==> src/rtl/mem_arb_pkg.sv <==
// Shared types and default sizes for the two-port memory arbiter.
package mem_arb_pkg;

  localparam int DEF_DATA_W  = 16;
  localparam int DEF_ADDR_W  = 16;
  localparam int DEF_TIMEOUT = 15;

  typedef enum logic {
    ST_IDLE = 1'b0,
    ST_BUSY = 1'b1
  } state_e;

endpackage

==> src/rtl/Mux2in16bits.sv <==
// Plain 2:1 word mux used to steer the winner's address and write data to memory.
module Mux2in16bits #(
  parameter int W = 16
) (
  input  logic [W-1:0] in0,
  input  logic [W-1:0] in1,
  input  logic         sel,
  output logic [W-1:0] out_y
);

  assign out_y = sel ? in1 : in0;

endmodule

==> src/rtl/mem_port_arbiter.sv <==
// Round-robin arbiter sharing one memory port between fetch (0) and load/store (1).
// Optional bounded-wait abort is enabled with the MEM_ARB_TIMEOUT_EN macro.
module mem_port_arbiter
  import mem_arb_pkg::*;
#(
  parameter int DATA_W = DEF_DATA_W,
  parameter int ADDR_W = DEF_ADDR_W
`ifdef MEM_ARB_TIMEOUT_EN
  , parameter int TIMEOUT = DEF_TIMEOUT
`endif
) (
  input  logic              clk,
  input  logic              rst_n,
  input  logic              req0,
  input  logic              req1,
  input  logic [ADDR_W-1:0] addr0,
  input  logic [ADDR_W-1:0] addr1,
  input  logic [DATA_W-1:0] wdata0,
  input  logic [DATA_W-1:0] wdata1,
  input  logic              we0,
  input  logic              we1,
  output logic              gnt0,
  output logic              gnt1,
  output logic              done0,
  output logic              done1,
  output logic [DATA_W-1:0] rdata,
  output logic              err,
  output logic              mem_en,
  output logic              mem_we,
  output logic [ADDR_W-1:0] mem_addr,
  output logic [DATA_W-1:0] mem_wdata,
  input  logic [DATA_W-1:0] mem_rdata,
  input  logic              mem_ready,
  output state_e            dbg_state
);

  // Handshake: a requester holds req (and its fields) until its one-cycle done;
  // the memory sees mem_en for the whole access and ends it with mem_ready.

  state_e            state_q, state_d;
  logic              sel_q, sel_d;
  logic              last_q, last_d;
  logic              done0_q, done0_d;
  logic              done1_q, done1_d;
  logic [DATA_W-1:0] rdata_q, rdata_d;
  logic              busy, elig0, elig1, we_sel, finish;

`ifdef MEM_ARB_TIMEOUT_EN
  localparam int CNT_W = $clog2(TIMEOUT + 1);
  localparam logic [CNT_W-1:0] CNT_LAST = CNT_W'(TIMEOUT - 1);
  logic [CNT_W-1:0] cnt_q, cnt_d;
  logic             err_q, err_d;
`endif

  assign busy = (state_q == ST_BUSY);
  // A req still high during its own done cycle belongs to the finished access.
  assign elig0  = req0 & ~done0_q;
  assign elig1  = req1 & ~done1_q;
  assign we_sel = sel_q ? we1 : we0;

  Mux2in16bits #(.W(ADDR_W)) u_addr_mux (
    .in0   (addr0),
    .in1   (addr1),
    .sel   (sel_q),
    .out_y (mem_addr)
  );

  Mux2in16bits #(.W(DATA_W)) u_wdata_mux (
    .in0   (wdata0),
    .in1   (wdata1),
    .sel   (sel_q),
    .out_y (mem_wdata)
  );

  always_comb begin
    state_d = state_q;
    sel_d   = sel_q;
    last_d  = last_q;
    rdata_d = rdata_q;
    done0_d = 1'b0;
    done1_d = 1'b0;
    finish  = 1'b0;
`ifdef MEM_ARB_TIMEOUT_EN
    cnt_d   = cnt_q;
    err_d   = 1'b0;
`endif
    case (state_q)
      ST_IDLE: begin
        if (elig0 || elig1) begin
          sel_d   = (elig0 && elig1) ? ~last_q : elig1;
          state_d = ST_BUSY;
`ifdef MEM_ARB_TIMEOUT_EN
          cnt_d   = '0;
`endif
        end
      end
      ST_BUSY: begin
        if (mem_ready) begin
          finish  = 1'b1;
          rdata_d = we_sel ? '0 : mem_rdata;
        end
`ifdef MEM_ARB_TIMEOUT_EN
        else if (cnt_q == CNT_LAST) begin
          finish  = 1'b1;
          err_d   = 1'b1;
          rdata_d = '0;
        end else begin
          cnt_d = cnt_q + 1'b1;
        end
`endif
        if (finish) begin
          done0_d = ~sel_q;
          done1_d = sel_q;
          last_d  = sel_q;
          state_d = ST_IDLE;
        end
      end
      default: state_d = ST_IDLE;
    endcase
  end

  always_ff @(posedge clk or negedge rst_n) begin
    if (!rst_n) begin
      state_q <= ST_IDLE;
      sel_q   <= 1'b0;
      last_q  <= 1'b1;
      rdata_q <= '0;
      done0_q <= 1'b0;
      done1_q <= 1'b0;
`ifdef MEM_ARB_TIMEOUT_EN
      cnt_q   <= '0;
      err_q   <= 1'b0;
`endif
    end else begin
      state_q <= state_d;
      sel_q   <= sel_d;
      last_q  <= last_d;
      rdata_q <= rdata_d;
      done0_q <= done0_d;
      done1_q <= done1_d;
`ifdef MEM_ARB_TIMEOUT_EN
      cnt_q   <= cnt_d;
      err_q   <= err_d;
`endif
    end
  end

  assign gnt0      = busy & ~sel_q;
  assign gnt1      = busy & sel_q;
  assign mem_en    = busy;
  assign mem_we    = busy & we_sel;
  assign done0     = done0_q;
  assign done1     = done1_q;
  assign rdata     = rdata_q;
  assign dbg_state = state_q;
`ifdef MEM_ARB_TIMEOUT_EN
  assign err = err_q;
`else
  assign err = 1'b0;
`endif

endmodule

==> config.mk <==
export PLATFORM = asap7
export DESIGN_NAME = mem_port_arbiter
export DESIGN_NICKNAME = d
export VERILOG_FILES = /design/src/rtl/mem_arb_pkg.sv /design/src/rtl/Mux2in16bits.sv /design/src/rtl/mem_port_arbiter.sv
export SDC_FILE = /design/constraint.sdc
export NUM_CORES = 1
export LEC_CHECK = 0
export BUFFER_PORTS_ARGS = -buffer_cell BUFx2_ASAP7_75t_R
export CAP_MARGIN = 20
export CORE_AREA = 0.8 0.8 7.9 8.1
export CORNER = WC
export CTS_CLUSTER_DIAMETER = 10
export CTS_CLUSTER_SIZE = 14
export DETAILED_ROUTE_END_ITERATION = 6
export DIE_AREA = 0 0 8.7 8.9
export PLACE_DENSITY_LB_ADDON = 0.12
export SLEW_MARGIN = 20
export SYNTH_ARGS = -nofsm -noshare
export SYNTH_HDL_FRONTEND = slang
export SYNTH_SLANG_ARGS = --single-unit
export TNS_END_PERCENT = 50
==> constraint.sdc <==
# times in ps, capacitances in fF
create_clock -name clk -period 875 [get_ports clk]
set_clock_uncertainty 20 [all_clocks]
set_input_delay 0 -clock clk [delete_from_list [all_inputs] [get_ports clk]]
set_output_delay 0 -clock clk [all_outputs]
set_load 0.5 [all_outputs]
Word-level counts from Yosys, hierarchy flattened
Cells that the tools add are included.
Operators by class
  bitwise operators: 10
  reduce and logical (&&, ||, !) cells: 5
  mux-type cells: 14
Operators by type and width (number)
  2-to-1 mux 16 bit: 3
  2-to-1 mux 1 bit: 10
  AND reduction 2 bit: 3
  AND 1 bit: 5
  NOT 1 bit: 5
  case mux 1 bit (2 select lines): 1
  logical AND 1 bit: 1
  logical OR 1 bit: 1
Word-level totals
  word-level logic and storage cells: 35
  input bits: 87
  output and inout bits: 56
  register bits: 21

Depth between registers and ports, before layout
Gate-level depths: netlist of run 1.
  depth in word-level cells: 5
  gate-level depth with buffers: 5
  mapped depth without buffers: 3

Hierarchy
A second synthesis of run 1 with hierarchy kept.
Second synthesis, totals
  cells, all modules: 170
  area total of the unflattened synthesis: 21.447 um2
Modules (own cells, without submodules)
  mem_port_arbiter: cells each 100, times used 1, sequential area each 7.961 um2, area an instance 14.857 um2
  Mux2in16bits: cells each 35, times used 2, sequential area each 0.000 um2, area an instance 3.295 um2

Worst setup path after synthesis of run 1
No wires, ideal clock.
  path kind: reg2reg
  start point: register sel_q
  end point: register rdata_q[12], in the netlist rdata[12]
  data required time: 820.4 ps
  library setup time: 34.6 ps
  clock period less this slack: 329.7 ps
  arrival: 275.1 ps
  buffers on the path: 2
  slack: 545.3 ps
  stages on the path, launching flop included: 6
  path through: DFFASRHQNx1 > BUFx6f > AND2x2 > AOI21x1 > BUFx3 > AO22x2
Between the ends
  word-level cells in the longest chain between the ends: 2
RTL lines
  start, declared: RTL line mem_port_arbiter.sv:41  | logic sel_q, sel_d;
  start signal, assigned: RTL line mem_port_arbiter.sv:136  | sel_q <= sel_d;
  2-to-1 mux 1 bit: RTL line mem_port_arbiter.sv:59  | assign we_sel = sel_q ? we1 : we0;
  2-to-1 mux 16 bit: RTL line mem_port_arbiter.sv:100  | rdata_d = we_sel ? '0 : mem_rdata;
  end signal, assigned: RTL line mem_port_arbiter.sv:138  | rdata_q <= rdata_d;
  end, declared: RTL line mem_port_arbiter.sv:45  | logic [DATA_W-1:0] rdata_q, rdata_d;
Every way passes these cells.
A chain may end at the register's enable or synchronous reset.

Final worst setup path of run 1
  start point: register sel_q
  end point: output mem_we
Between the ends
  word-level cells in the longest chain between the ends: 2
RTL lines
  2-to-1 mux 1 bit: RTL line mem_port_arbiter.sv:59
  AND 1 bit: RTL line mem_port_arbiter.sv:151  | assign mem_we = busy & we_sel;
  end, declared: RTL line mem_port_arbiter.sv:29  | output logic mem_we,
Every way passes these cells.

==> results.toml, run 1 <==
[outcome]
status = "finished, final reports clean"

[power]
leakage_nw = 423
p_per_area_nw_per_um2 = 3680
peakVddDrop_mv = 0.998

[die]
die_x_um = 8.70
floorplan.initialDensity_pct = 40.6
design.core.area_um2 = 51.6
fp-row-count = 27
io_pins = 143
dieArea_um2 = 77.4
die_h_um = 8.90

[critical_path]
path_buf_inv = 2
rr_endpoint = "rdata[0]"
max_stage_delay_ps = 109
crit_slowest_cell = "DFFASRHQNx1"
reg2reg_depth = 5
crit_arrival_ps = 497
worstPathCellList = "BUFx2 -> AND2x2 -> AOI21x1 -> NOR2x1 -> BUFx2"
cp-end-kind = "output port"
critPathKind = "register to output port"
startpoint_type = "register"
worstPathMaxFanout = 36
r2r-start = "sel_q"
path_delay_family = "buffers and inverters"
required_ps = 855
crit_top_cell = "BUFx2"
rrSetupSlack_ps = 385

[global_route]
grt_pass1_wl_um = 1120
grt_pass1_vias = 2473
grtUsageTotal_pct = 11.1
grt_overflow_total = 0
grt_max_degree = 37

[yosys]
synthTopCellsByArea = "DFFASRHQNx1, AND2x2, AO21x1"
synth_top_area_cell = "DFFASRHQNx1"
synth_area_um2 = 21.0
seq_area_frac_synth_pct = 38.0
ys_ff_latch = 21
syn_inst = 171
syn_avg_cell_area_um2 = 0.123
yosys_warnings = 1
ys_types = 18
yosys.area.top_type_share_pct = 38.0

[detailed_routing]
num_vias = 2513
routedWlPerCell_um = 1.54
drtAntennaViolNets = 0
vias_per_cell = 5.58
drtIter0Drc = 37
firstDrtPassIters = 2
wl_um = 692
route.detailed.drc = 0

[timing]
slew-limit-headroom_pct = 38.0
min_period_ps = 517
finalSetupTns_ps = 0
setup_slack_ps = 358
hold_viol_final = 0
max_freq_ghz = 1.93
final-setup-viol-count = 0
period_share_pct = 59.1
slew_viol_final = 0
rsz0062_at_grt = "false"
worst_pin_slew_ps = 199

[clocking]
postCtsSetupBuffers = 0
path_clk_slew_ps = 54
cts_buffer_depth = 2
cts_buffers = 3
cts_tree = "built"
clockRootBuffer = "BUFx2"
cts.sinks = 21
cts.htree.levels = 1
insertion_delay_ps = 68

[cells_and_area]
drive_gt1_share_pct = 67.7
nets = 484
area_growth_pct = 82.5
diodes = 0

[worst_hold_path]
hp-class = "input port to asynchronous set/reset pin"

[placed_design]
hpwl_um = 488
portBuffers = 141
gp_congestion = 0.558
dp_slack_ps = 420

[run]
maxCapViolCount = 0
power breakdown:
| part | leakage, nW | total (mW) | internal (mW) | switching, mW |
|---|---|---|---|---|
| combinational | 373 | 0.0972 | 0.0581 | 0.0388 |
| sequential | 46.1 | 0.0334 | 0.0301 | 0.00330 |
| clock | 3.77 | 0.0101 | 0.00363 | 0.00651 |
synthesized netlist by cell type (all sizes together):
library cell	instances
AO21	32
DFFASRHQN	21
BUF	16
AO22	17
TIEHI	1
AOI21	2
AND2	34
AND3	20
TIELO	1
INV	21
OA21	2
OR4	1
NAND2	1
NOR2	2
flip-flops by register name, summed over array words and instances (netlist names):
| signal | count |
|---|---|
| rdata | 16 |
| dbg_state | 1 |
| done0 | 1 |
| done1 | 1 |
| last_q | 1 |
| sel_q | 1 |
routing by layer:
metal	wire, um	part of all wire, %	up-vias	track usage (%)
M7	0	0	-	0
M6	0	0	0	0
M5	66	9.5	0	5.98
M4	84	12	85	3.81
M3	306	44	232	20.7
M2	235	34	1203	24.3
M1	-	-	993	-
logic make-up (layout without fill, tap and decap cells):
group	after synthesis	count (layout)	synth area share (%)
AND/OR/NAND/NOR	58	58	24.3
buffers and inverters	37	242	10.6
other	2	22	0.418
flip-flops	21	21	38.0
AO/OA/AOI/OAI	53	53	26.7
layout by cell type, fill, tap and decap left out, types with 2 or more instances in the layout:
cell         synthesis  layout
AO22x1               8       8
OA21x2               2       2
AND3x1              20      20
INVx2                2       2
INVx1               19      19
AOI21x1              2       2
NOR2x1               2       2
DFFASRHQNx1         21      21
BUFx2               13     221
AO22x2               9       9
TIEHIx1              1      21
AO21x1              32      32
AND2x2              34      34
worst max-delay path by stage:
stage	start	endpoint	slack, ps	depth (start not counted)
finish	sel_q	mem_we	358	5
global route	sel_q	mem_we	336	5
CTS	sel_q	mem_we	363	5
detailed placement	sel_q	rdata[6]	420	4
global placement	sel_q	rdata[6]	427	4
floorplan	sel_q	rdata[12]	545	5
cell type report:
type / instances / area [um^2]
clock buffers: 4 / 0.292
well taps: 54 / 1.57
multi-input cells: 111 / 10.7
fillers: 298 / 13.3
repair buffers: 217 / 15.8
flip-flops and latches: 21 / 7.96
inverters: 21 / 0.948
tie cells: 22 / 0.962
worst min-delay path: stages:
cell and delay, ps:
BUFx2 19, BUFx2 23, BUFx2 23, BUFx2 23, BUFx2 71
metrics by stage:
step                      total power, mW  utilization [%]  hold WS (ps)  std cells  area (um^2)
after floorplan                    0.0899                -         -62.8        191         21.8
after global placement              0.120             63.0          8.69        371         32.5
after detailed placement            0.120             63.0          10.1        371         32.5
after CTS                           0.140             74.2          12.6        450         38.2
after global routing                0.148             74.2          17.9        450         38.2
final                               0.141             74.2          13.3        450         38.2
repair_timing:
item / in CTS / in global routing
hold buffers: 75 / 0
hold endpoints to repair: 42 / 0
gates resized for setup: 0 / 0
Power figures use the tool's default switching activity.
==> inputs of run 2 (changes only) <==
- ABC_AREA: default -> 1
- CORE_AREA: 0.8 0.8 7.9 8.1 -> 0.8 0.8 8.8 9
- DIE_AREA: 0 0 8.7 8.9 -> 0 0 9.6 9.8
- clock period: 875 -> 440 ps (I/O delays scaled with it)
==> run 2 against run 1 <==
  * Final cell count grew 8.0%
  * Die area grew 22%
  * Wire length shrank 0.43%
  * Flip-flop and latch count is the same
  * Critical path type unchanged
==> results.toml, run 2 <==
[cells_and_area]
final_cell_mix = "BUFx2, AO21x1, AND2x2"
largest_reg_flops = 16
drive_gt1_share_pct = 62.2
area_growth_pct = 80.8
nets = 514
final_common_cell = "BUFx2"
final_util_pct = 63.5
diodes = 0

[yosys]
syn_avg_cell_area_um2 = 0.118
ys_top_cells_by_count = "AO21x1, AND2x2, INVx1, DFFASRHQNx1, NAND2x1"
seq_area_frac_synth_pct = 35.2
yosys.area.top_type_share_pct = 35.2
synth_ff_type = "DFFASRHQNx1"
ys_ff_latch = 21
synth_top_area_cell = "DFFASRHQNx1"
synth_area_um2 = 22.6
synthTopCellsByArea = "DFFASRHQNx1, AO21x1, AND2x2"
post-synth-top-count-cell = "AO21x1"
yosys_warnings = 1
async_reset_ff_share_pct = 100
ys_types = 16
syn_inst = 192

[global_route]
grt_pass1_wl_um = 1090
grt_pass1_vias = 2592
grtUsageTotal_pct = 8.87
grt_max_degree = 34
grt_overflow_total = 0

[critical_path]
critPathLaunch = "sel_q"
r2r-start = "dbg_state"
rrSetupSlack_ps = 46
critPathKind = "register to output port"
crit_arrival_ps = 409
required_ps = 420
worstPathMaxFanout = 33
cp-end-kind = "output port"
cp-endpoint = "mem_wdata[13]"
startpoint_type = "register"
reg2reg_depth = 6
rr_endpoint = "rdata[8]"

[die]
die_h_um = 9.80
design.core.area_um2 = 64.3
fp-row-count = 30
floorplan.initialDensity_pct = 35.1
die_x_um = 9.60
dieArea_um2 = 94.1
io_pins = 143

[power]
p_sw_share_pct = 37.1
power_frac_clock_pct = 7.1
leakage_nw = 452
internal-power_mw = 0.188
p_sw_mw = 0.111
peakVddDrop_mv = 2.14
power_frac_seq_pct = 23.0
p_comb_share_pct = 69.9
p_per_area_nw_per_um2 = 7340

[worst_hold_path]
hp-class = "input port to register"

[timing]
final-setup-viol-count = 0
min_period_ps = 429
worst_pin_slew_ps = 144
hold_viol_final = 0
rsz0062_at_grt = "false"
slew_viol_final = 0
slew-limit-headroom_pct = 54.9
finalSetupTns_ps = 0
max_freq_ghz = 2.33
period_share_pct = 97.4

[clocking]
cts.sinks = 21
insertion_delay_ps = 74
path_clk_slew_ps = 63
clockRootBuffer = "BUFx2"
cts_buffers = 3
cts.htree.levels = 1
cts_tree = "built"
cts_buffer_depth = 2

[detailed_routing]
drtIter0Drc = 49
wl_um = 689
route.m3.wl_um = 303
routedWlPerCell_um = 1.42
wl_m4_um = 113
vias_per_cell = 5.27
num_vias = 2559
firstDrtPassIters = 4
route.detailed.drc = 0
drtAntennaViolNets = 0
drt-m2-wl_um = 227

[placed_design]
hpwl_um = 505
gp_congestion = 0.526
portBuffers = 141

[outcome]
status = "finished, final reports clean"

[run]
maxCapViolCount = 0
[run 2: cell count changes after synthesis, sizes merged, moves of 2 or more]
| cell | before | now |
|---|---|---|
| AND3 | 20 | 2 |
| AO21 | 32 | 49 |
| AO22 | 17 | 0 |
| INV | 21 | 23 |
| NAND2 | 1 | 21 |
| NOR2 | 2 | 4 |
| OA21 | 2 | 0 |
| OAI21 | 0 | 18 |
[run 2: worst min-delay path by stage]
stage                from         to  slack, ps  depth (start not counted)
floorplan           rst_n     last_q        -63                          0
global placement    rst_n   rdata[6]         12                          1
detailed placement  rst_n  rdata[11]         12                          1
CTS                   we1   rdata[2]          4                          5
global route          we1   rdata[1]          5                          5
finish                we1  rdata[15]          3                          5
[run 2: repair_timing]
item / in CTS / in global routing
setup buffers: 0 / 0
hold buffers: 78 / 0
cloned: 0 / 0
resized for setup: 2 / 2
endpoints found under the setup margin: 27 / 27
pin swaps: 0 / 0
hold endpoints to repair: 42 / 0
[run 2: cells by family (layout without fill, tap and decap cells)]
logic type      after synthesis  in the layout  synth area share (%)
buf+inv                      38            252                  10.3
simple gates                 63             63                  25.2
other cells                   2             22                 0.387
compound gates               68             68                  28.8
flops                        21             21                  35.2
[run 2: critical path, cell delays in order (launching register included)]
cell and delay, ps:
DFFASRHQNx1 122, BUFx6f 52, INVx2 35, BUFx6f 48, AO21x1 37, BUFx2 27
[run 2: routing by layer]
layer | vias up | share of wire [%] | global-route usage, %
M7 | - | 0 | 0
M4 | 64 | 16 | 3.94
M2 | 1260 | 33 | 18.5
M5 | 0 | 6.5 | 3.91
M6 | 0 | 0 | 0
M1 | 1052 | - | -
M3 | 183 | 44 | 17.2
[run 2: per-stage QoR]
stage	cell area, um^2	setup WS [ps]	hold slack [ps]	cells	power (mW)
after floorplan	23.5	114	-62.8	212	0.190
after global placement	34.8	64.5	11.6	404	0.256
after detailed placement	34.8	54.4	11.9	404	0.258
after CTS	40.8	3.58	3.86	486	0.300
after global routing	40.8	0.432	4.54	486	0.314
final	40.8	11.2	3.39	486	0.300
[run 2: area by class of cell]
type	count	area, um^2
inverter	23	1.02
clock buffer	3	0.219
timing repair buffer	225	16.6
multi-input combinational	131	12.2
fill	389	23.5
tap	60	1.75
sequential	21	7.96
clock inverter	1	0.0875
tie	22	0.962
[run 2: power by group through the flow]
stage          Sequential [mW]  Combinational, mW  Clock (mW)
2_1_floorplan           0.0683              0.122           0
3_3_place_gp            0.0695              0.187           0
3_5_place_dp            0.0696              0.188           0
4_1_cts                 0.0687              0.210      0.0214
5_1_grt                 0.0700              0.221      0.0226
6_report                0.0689              0.209      0.0213
==> inputs of run 3 (changes only) <==
- CORE_AREA: 0.8 0.8 8.8 9 -> 0.8 0.8 9.4 9.6
- DIE_AREA: 0 0 9.6 9.8 -> 0 0 10.2 10.4
- SYNTH_HIERARCHICAL: default -> 1
- SYNTH_MINIMUM_KEEP_SIZE: default -> 0
==> run 3 against run 2 <==
  * Wire length rose by 2.5%
  * Clock-buffer cell count rose by 1
  * Critical path type unchanged
  * Flip-flop and latch count did not move
==> results.toml, run 3 <==
[worst_hold_path]
hp-class = "input port to register"

[cells_and_area]
diodes = 0
final_common_cell = "BUFx2"
nets = 550
area_growth_pct = 59.7
fill_cells = 427
final_area_um2 = 46.5
drive_gt1_share_pct = 60.0
final_cell_mix = "BUFx2, NAND2x1, NAND2x2"
largest_reg_flops = 16

[power]
p_per_area_nw_per_um2 = 7410
peakVddDrop_mv = 2.48
leakage_nw = 471

[yosys]
synth_ff_type = "DFFASRHQNx1"
yosys.area.top_type_share_pct = 27.4
synth_top_area_cell = "DFFASRHQNx1"
yosys_warnings = 34
ys_types = 19
synthTopCellsByArea = "DFFASRHQNx1, NAND2x1, NAND2x2"
syn_avg_cell_area_um2 = 0.128
ys_ff_latch = 21
seq_area_frac_synth_pct = 27.4
syn_inst = 227
synth_area_um2 = 29.1
ys_top_cells_by_count = "NAND2x1, NAND2x2, INVx1, DFFASRHQNx1, OAI21x1"
async_reset_ff_share_pct = 100
post-synth-top-count-cell = "NAND2x1"

[timing]
worst_pin_slew_ps = 145
min_period_ps = 421
rsz0062_at_grt = "false"
hold_viol_final = 0
final-setup-viol-count = 0
period_share_pct = 95.6
finalSetupTns_ps = 0
slew-limit-headroom_pct = 54.8
slew_viol_final = 0
max_freq_ghz = 2.38

[clocking]
cts_buffer_depth = 2
cts_buffers = 3
clockRootBuffer = "BUFx2"
path_clk_slew_ps = 53
cts.sinks = 21
insertion_delay_ps = 69
cts.htree.levels = 1
cts_tree = "built"
cts-resized-gates = 0

[global_route]
grt_max_degree = 22
grtUsageTotal_pct = 8.26
grt_pass1_wl_um = 1170
grt_overflow_total = 0
grt_pass1_vias = 2859

[critical_path]
startpoint_type = "register"
crit_top_cell = "BUFx2"
crit_slowest_cell = "DFFASRHQNx1"
required_ps = 420
worstPathCellList = "BUFx2 -> NAND2x2 -> OAI21x1 -> BUFx3 -> AND2x2 -> BUFx2"
path_buf_inv = 3
cp-end-kind = "output port"
crit_arrival_ps = 401
critPathKind = "register to output port"
worstPathMaxFanout = 17
path_delay_family = "buffers and inverters"
max_stage_delay_ps = 102

[detailed_routing]
firstDrtPassIters = 2
drtAntennaViolNets = 0
vias_per_cell = 5.09
route.detailed.drc = 0
drtIter0Drc = 42
routedWlPerCell_um = 1.34
wl_um = 706
num_vias = 2678

[outcome]
status = "finished, final reports clean"

[die]
io_pins = 143
floorplan.initialDensity_pct = 39.2
die_x_um = 10.2
dieArea_um2 = 106
die_h_um = 10.4
design.core.area_um2 = 74.2
fp-row-count = 32

[placed_design]
hpwl_um = 525
gp_congestion = 0.551
portBuffers = 141
place_area_um2 = 40.4

[run]
maxCapViolCount = 0
==> run 3: worst paths after layout <==
| path | start | endpoint | slack [ps] | depth (start not counted) |
|---|---|---|---|---|
| worst max register to register | dbg_state | rdata[12] | 50 | 6 |
| worst min register to register | last_q | last_q | 83 | 2 |
| worst min-delay path | mem_ready | done1 | 4 | 3 |
| min in group asynchronous | rst_n | rdata[14] | 11 | 5 |
| max in group asynchronous | rst_n | last_q | 303 | 5 |
| worst max-delay path | sel_q | mem_we | 19 | 6 |
==> run 3: cell families after synthesis <==
logic type	Yosys count	share of synthesized area [%]
and+or+nand+nor	127	46.8
buffers and inverters	41	12.8
AOI/OAI and AO/OA	36	12.7
DFF	21	27.4
other	2	0.301
==> run 3: power by group <==
part           switching (mW)  total, mW  internal (mW)
combinational           0.134      0.256          0.121
clock                  0.0133     0.0205        0.00722
sequential            0.00928     0.0683         0.0589
==> run 3: per-stage QoR <==
stage                     setup slack (ps)  power, mW  hold slack [ps]  cells  utilization [%]
after floorplan                        100      0.256            -62.8    247                -
after global placement                84.6      0.302             11.4    443             54.5
after detailed placement              80.1      0.303             10.8    443             54.5
after CTS                             19.4      0.347             4.00    526             62.6
after global routing                  2.28      0.362            0.567    526             62.6
final                                 19.4      0.344             3.51    526             62.6
==> run 3: layer usage <==
layer  global-route usage, %  wire (um)  vias up
M7                         0          0        -
M6                         0          0        0
M5                      3.79         58        0
M4                      3.15         91       86
M3                      17.7        336      176
M2                      15.6        221     1292
M1                         -          -     1124
==> run 3: repair_timing <==
item | CTS | global route
hold endpoints to repair | 41 | 0
setup buffers | 2 | 0
hold buffers | 77 | 0
setup endpoints to repair | 19 | 0
==> run 3: worst register-to-register path: cells and delay by family, from the launching register on <==
kind	cells	stage delay, ps
simple gates	2	92
compound gates	1	16
flops	1	133
buf+inv	3	103
==> run 3: area by class of cell <==
class / count / area (um^2) / area share (%)
inverter: 26 / 1.46 / 3.14
sequential: 21 / 7.96 / 17.1
tie: 22 / 0.962 / 2.07
clock buffer: 4 / 0.292 / 0.628
timing repair buffer: 226 / 16.6 / 35.7
tap: 64 / 1.87 / 4.02
multi-input combinational: 163 / 17.3 / 37.3
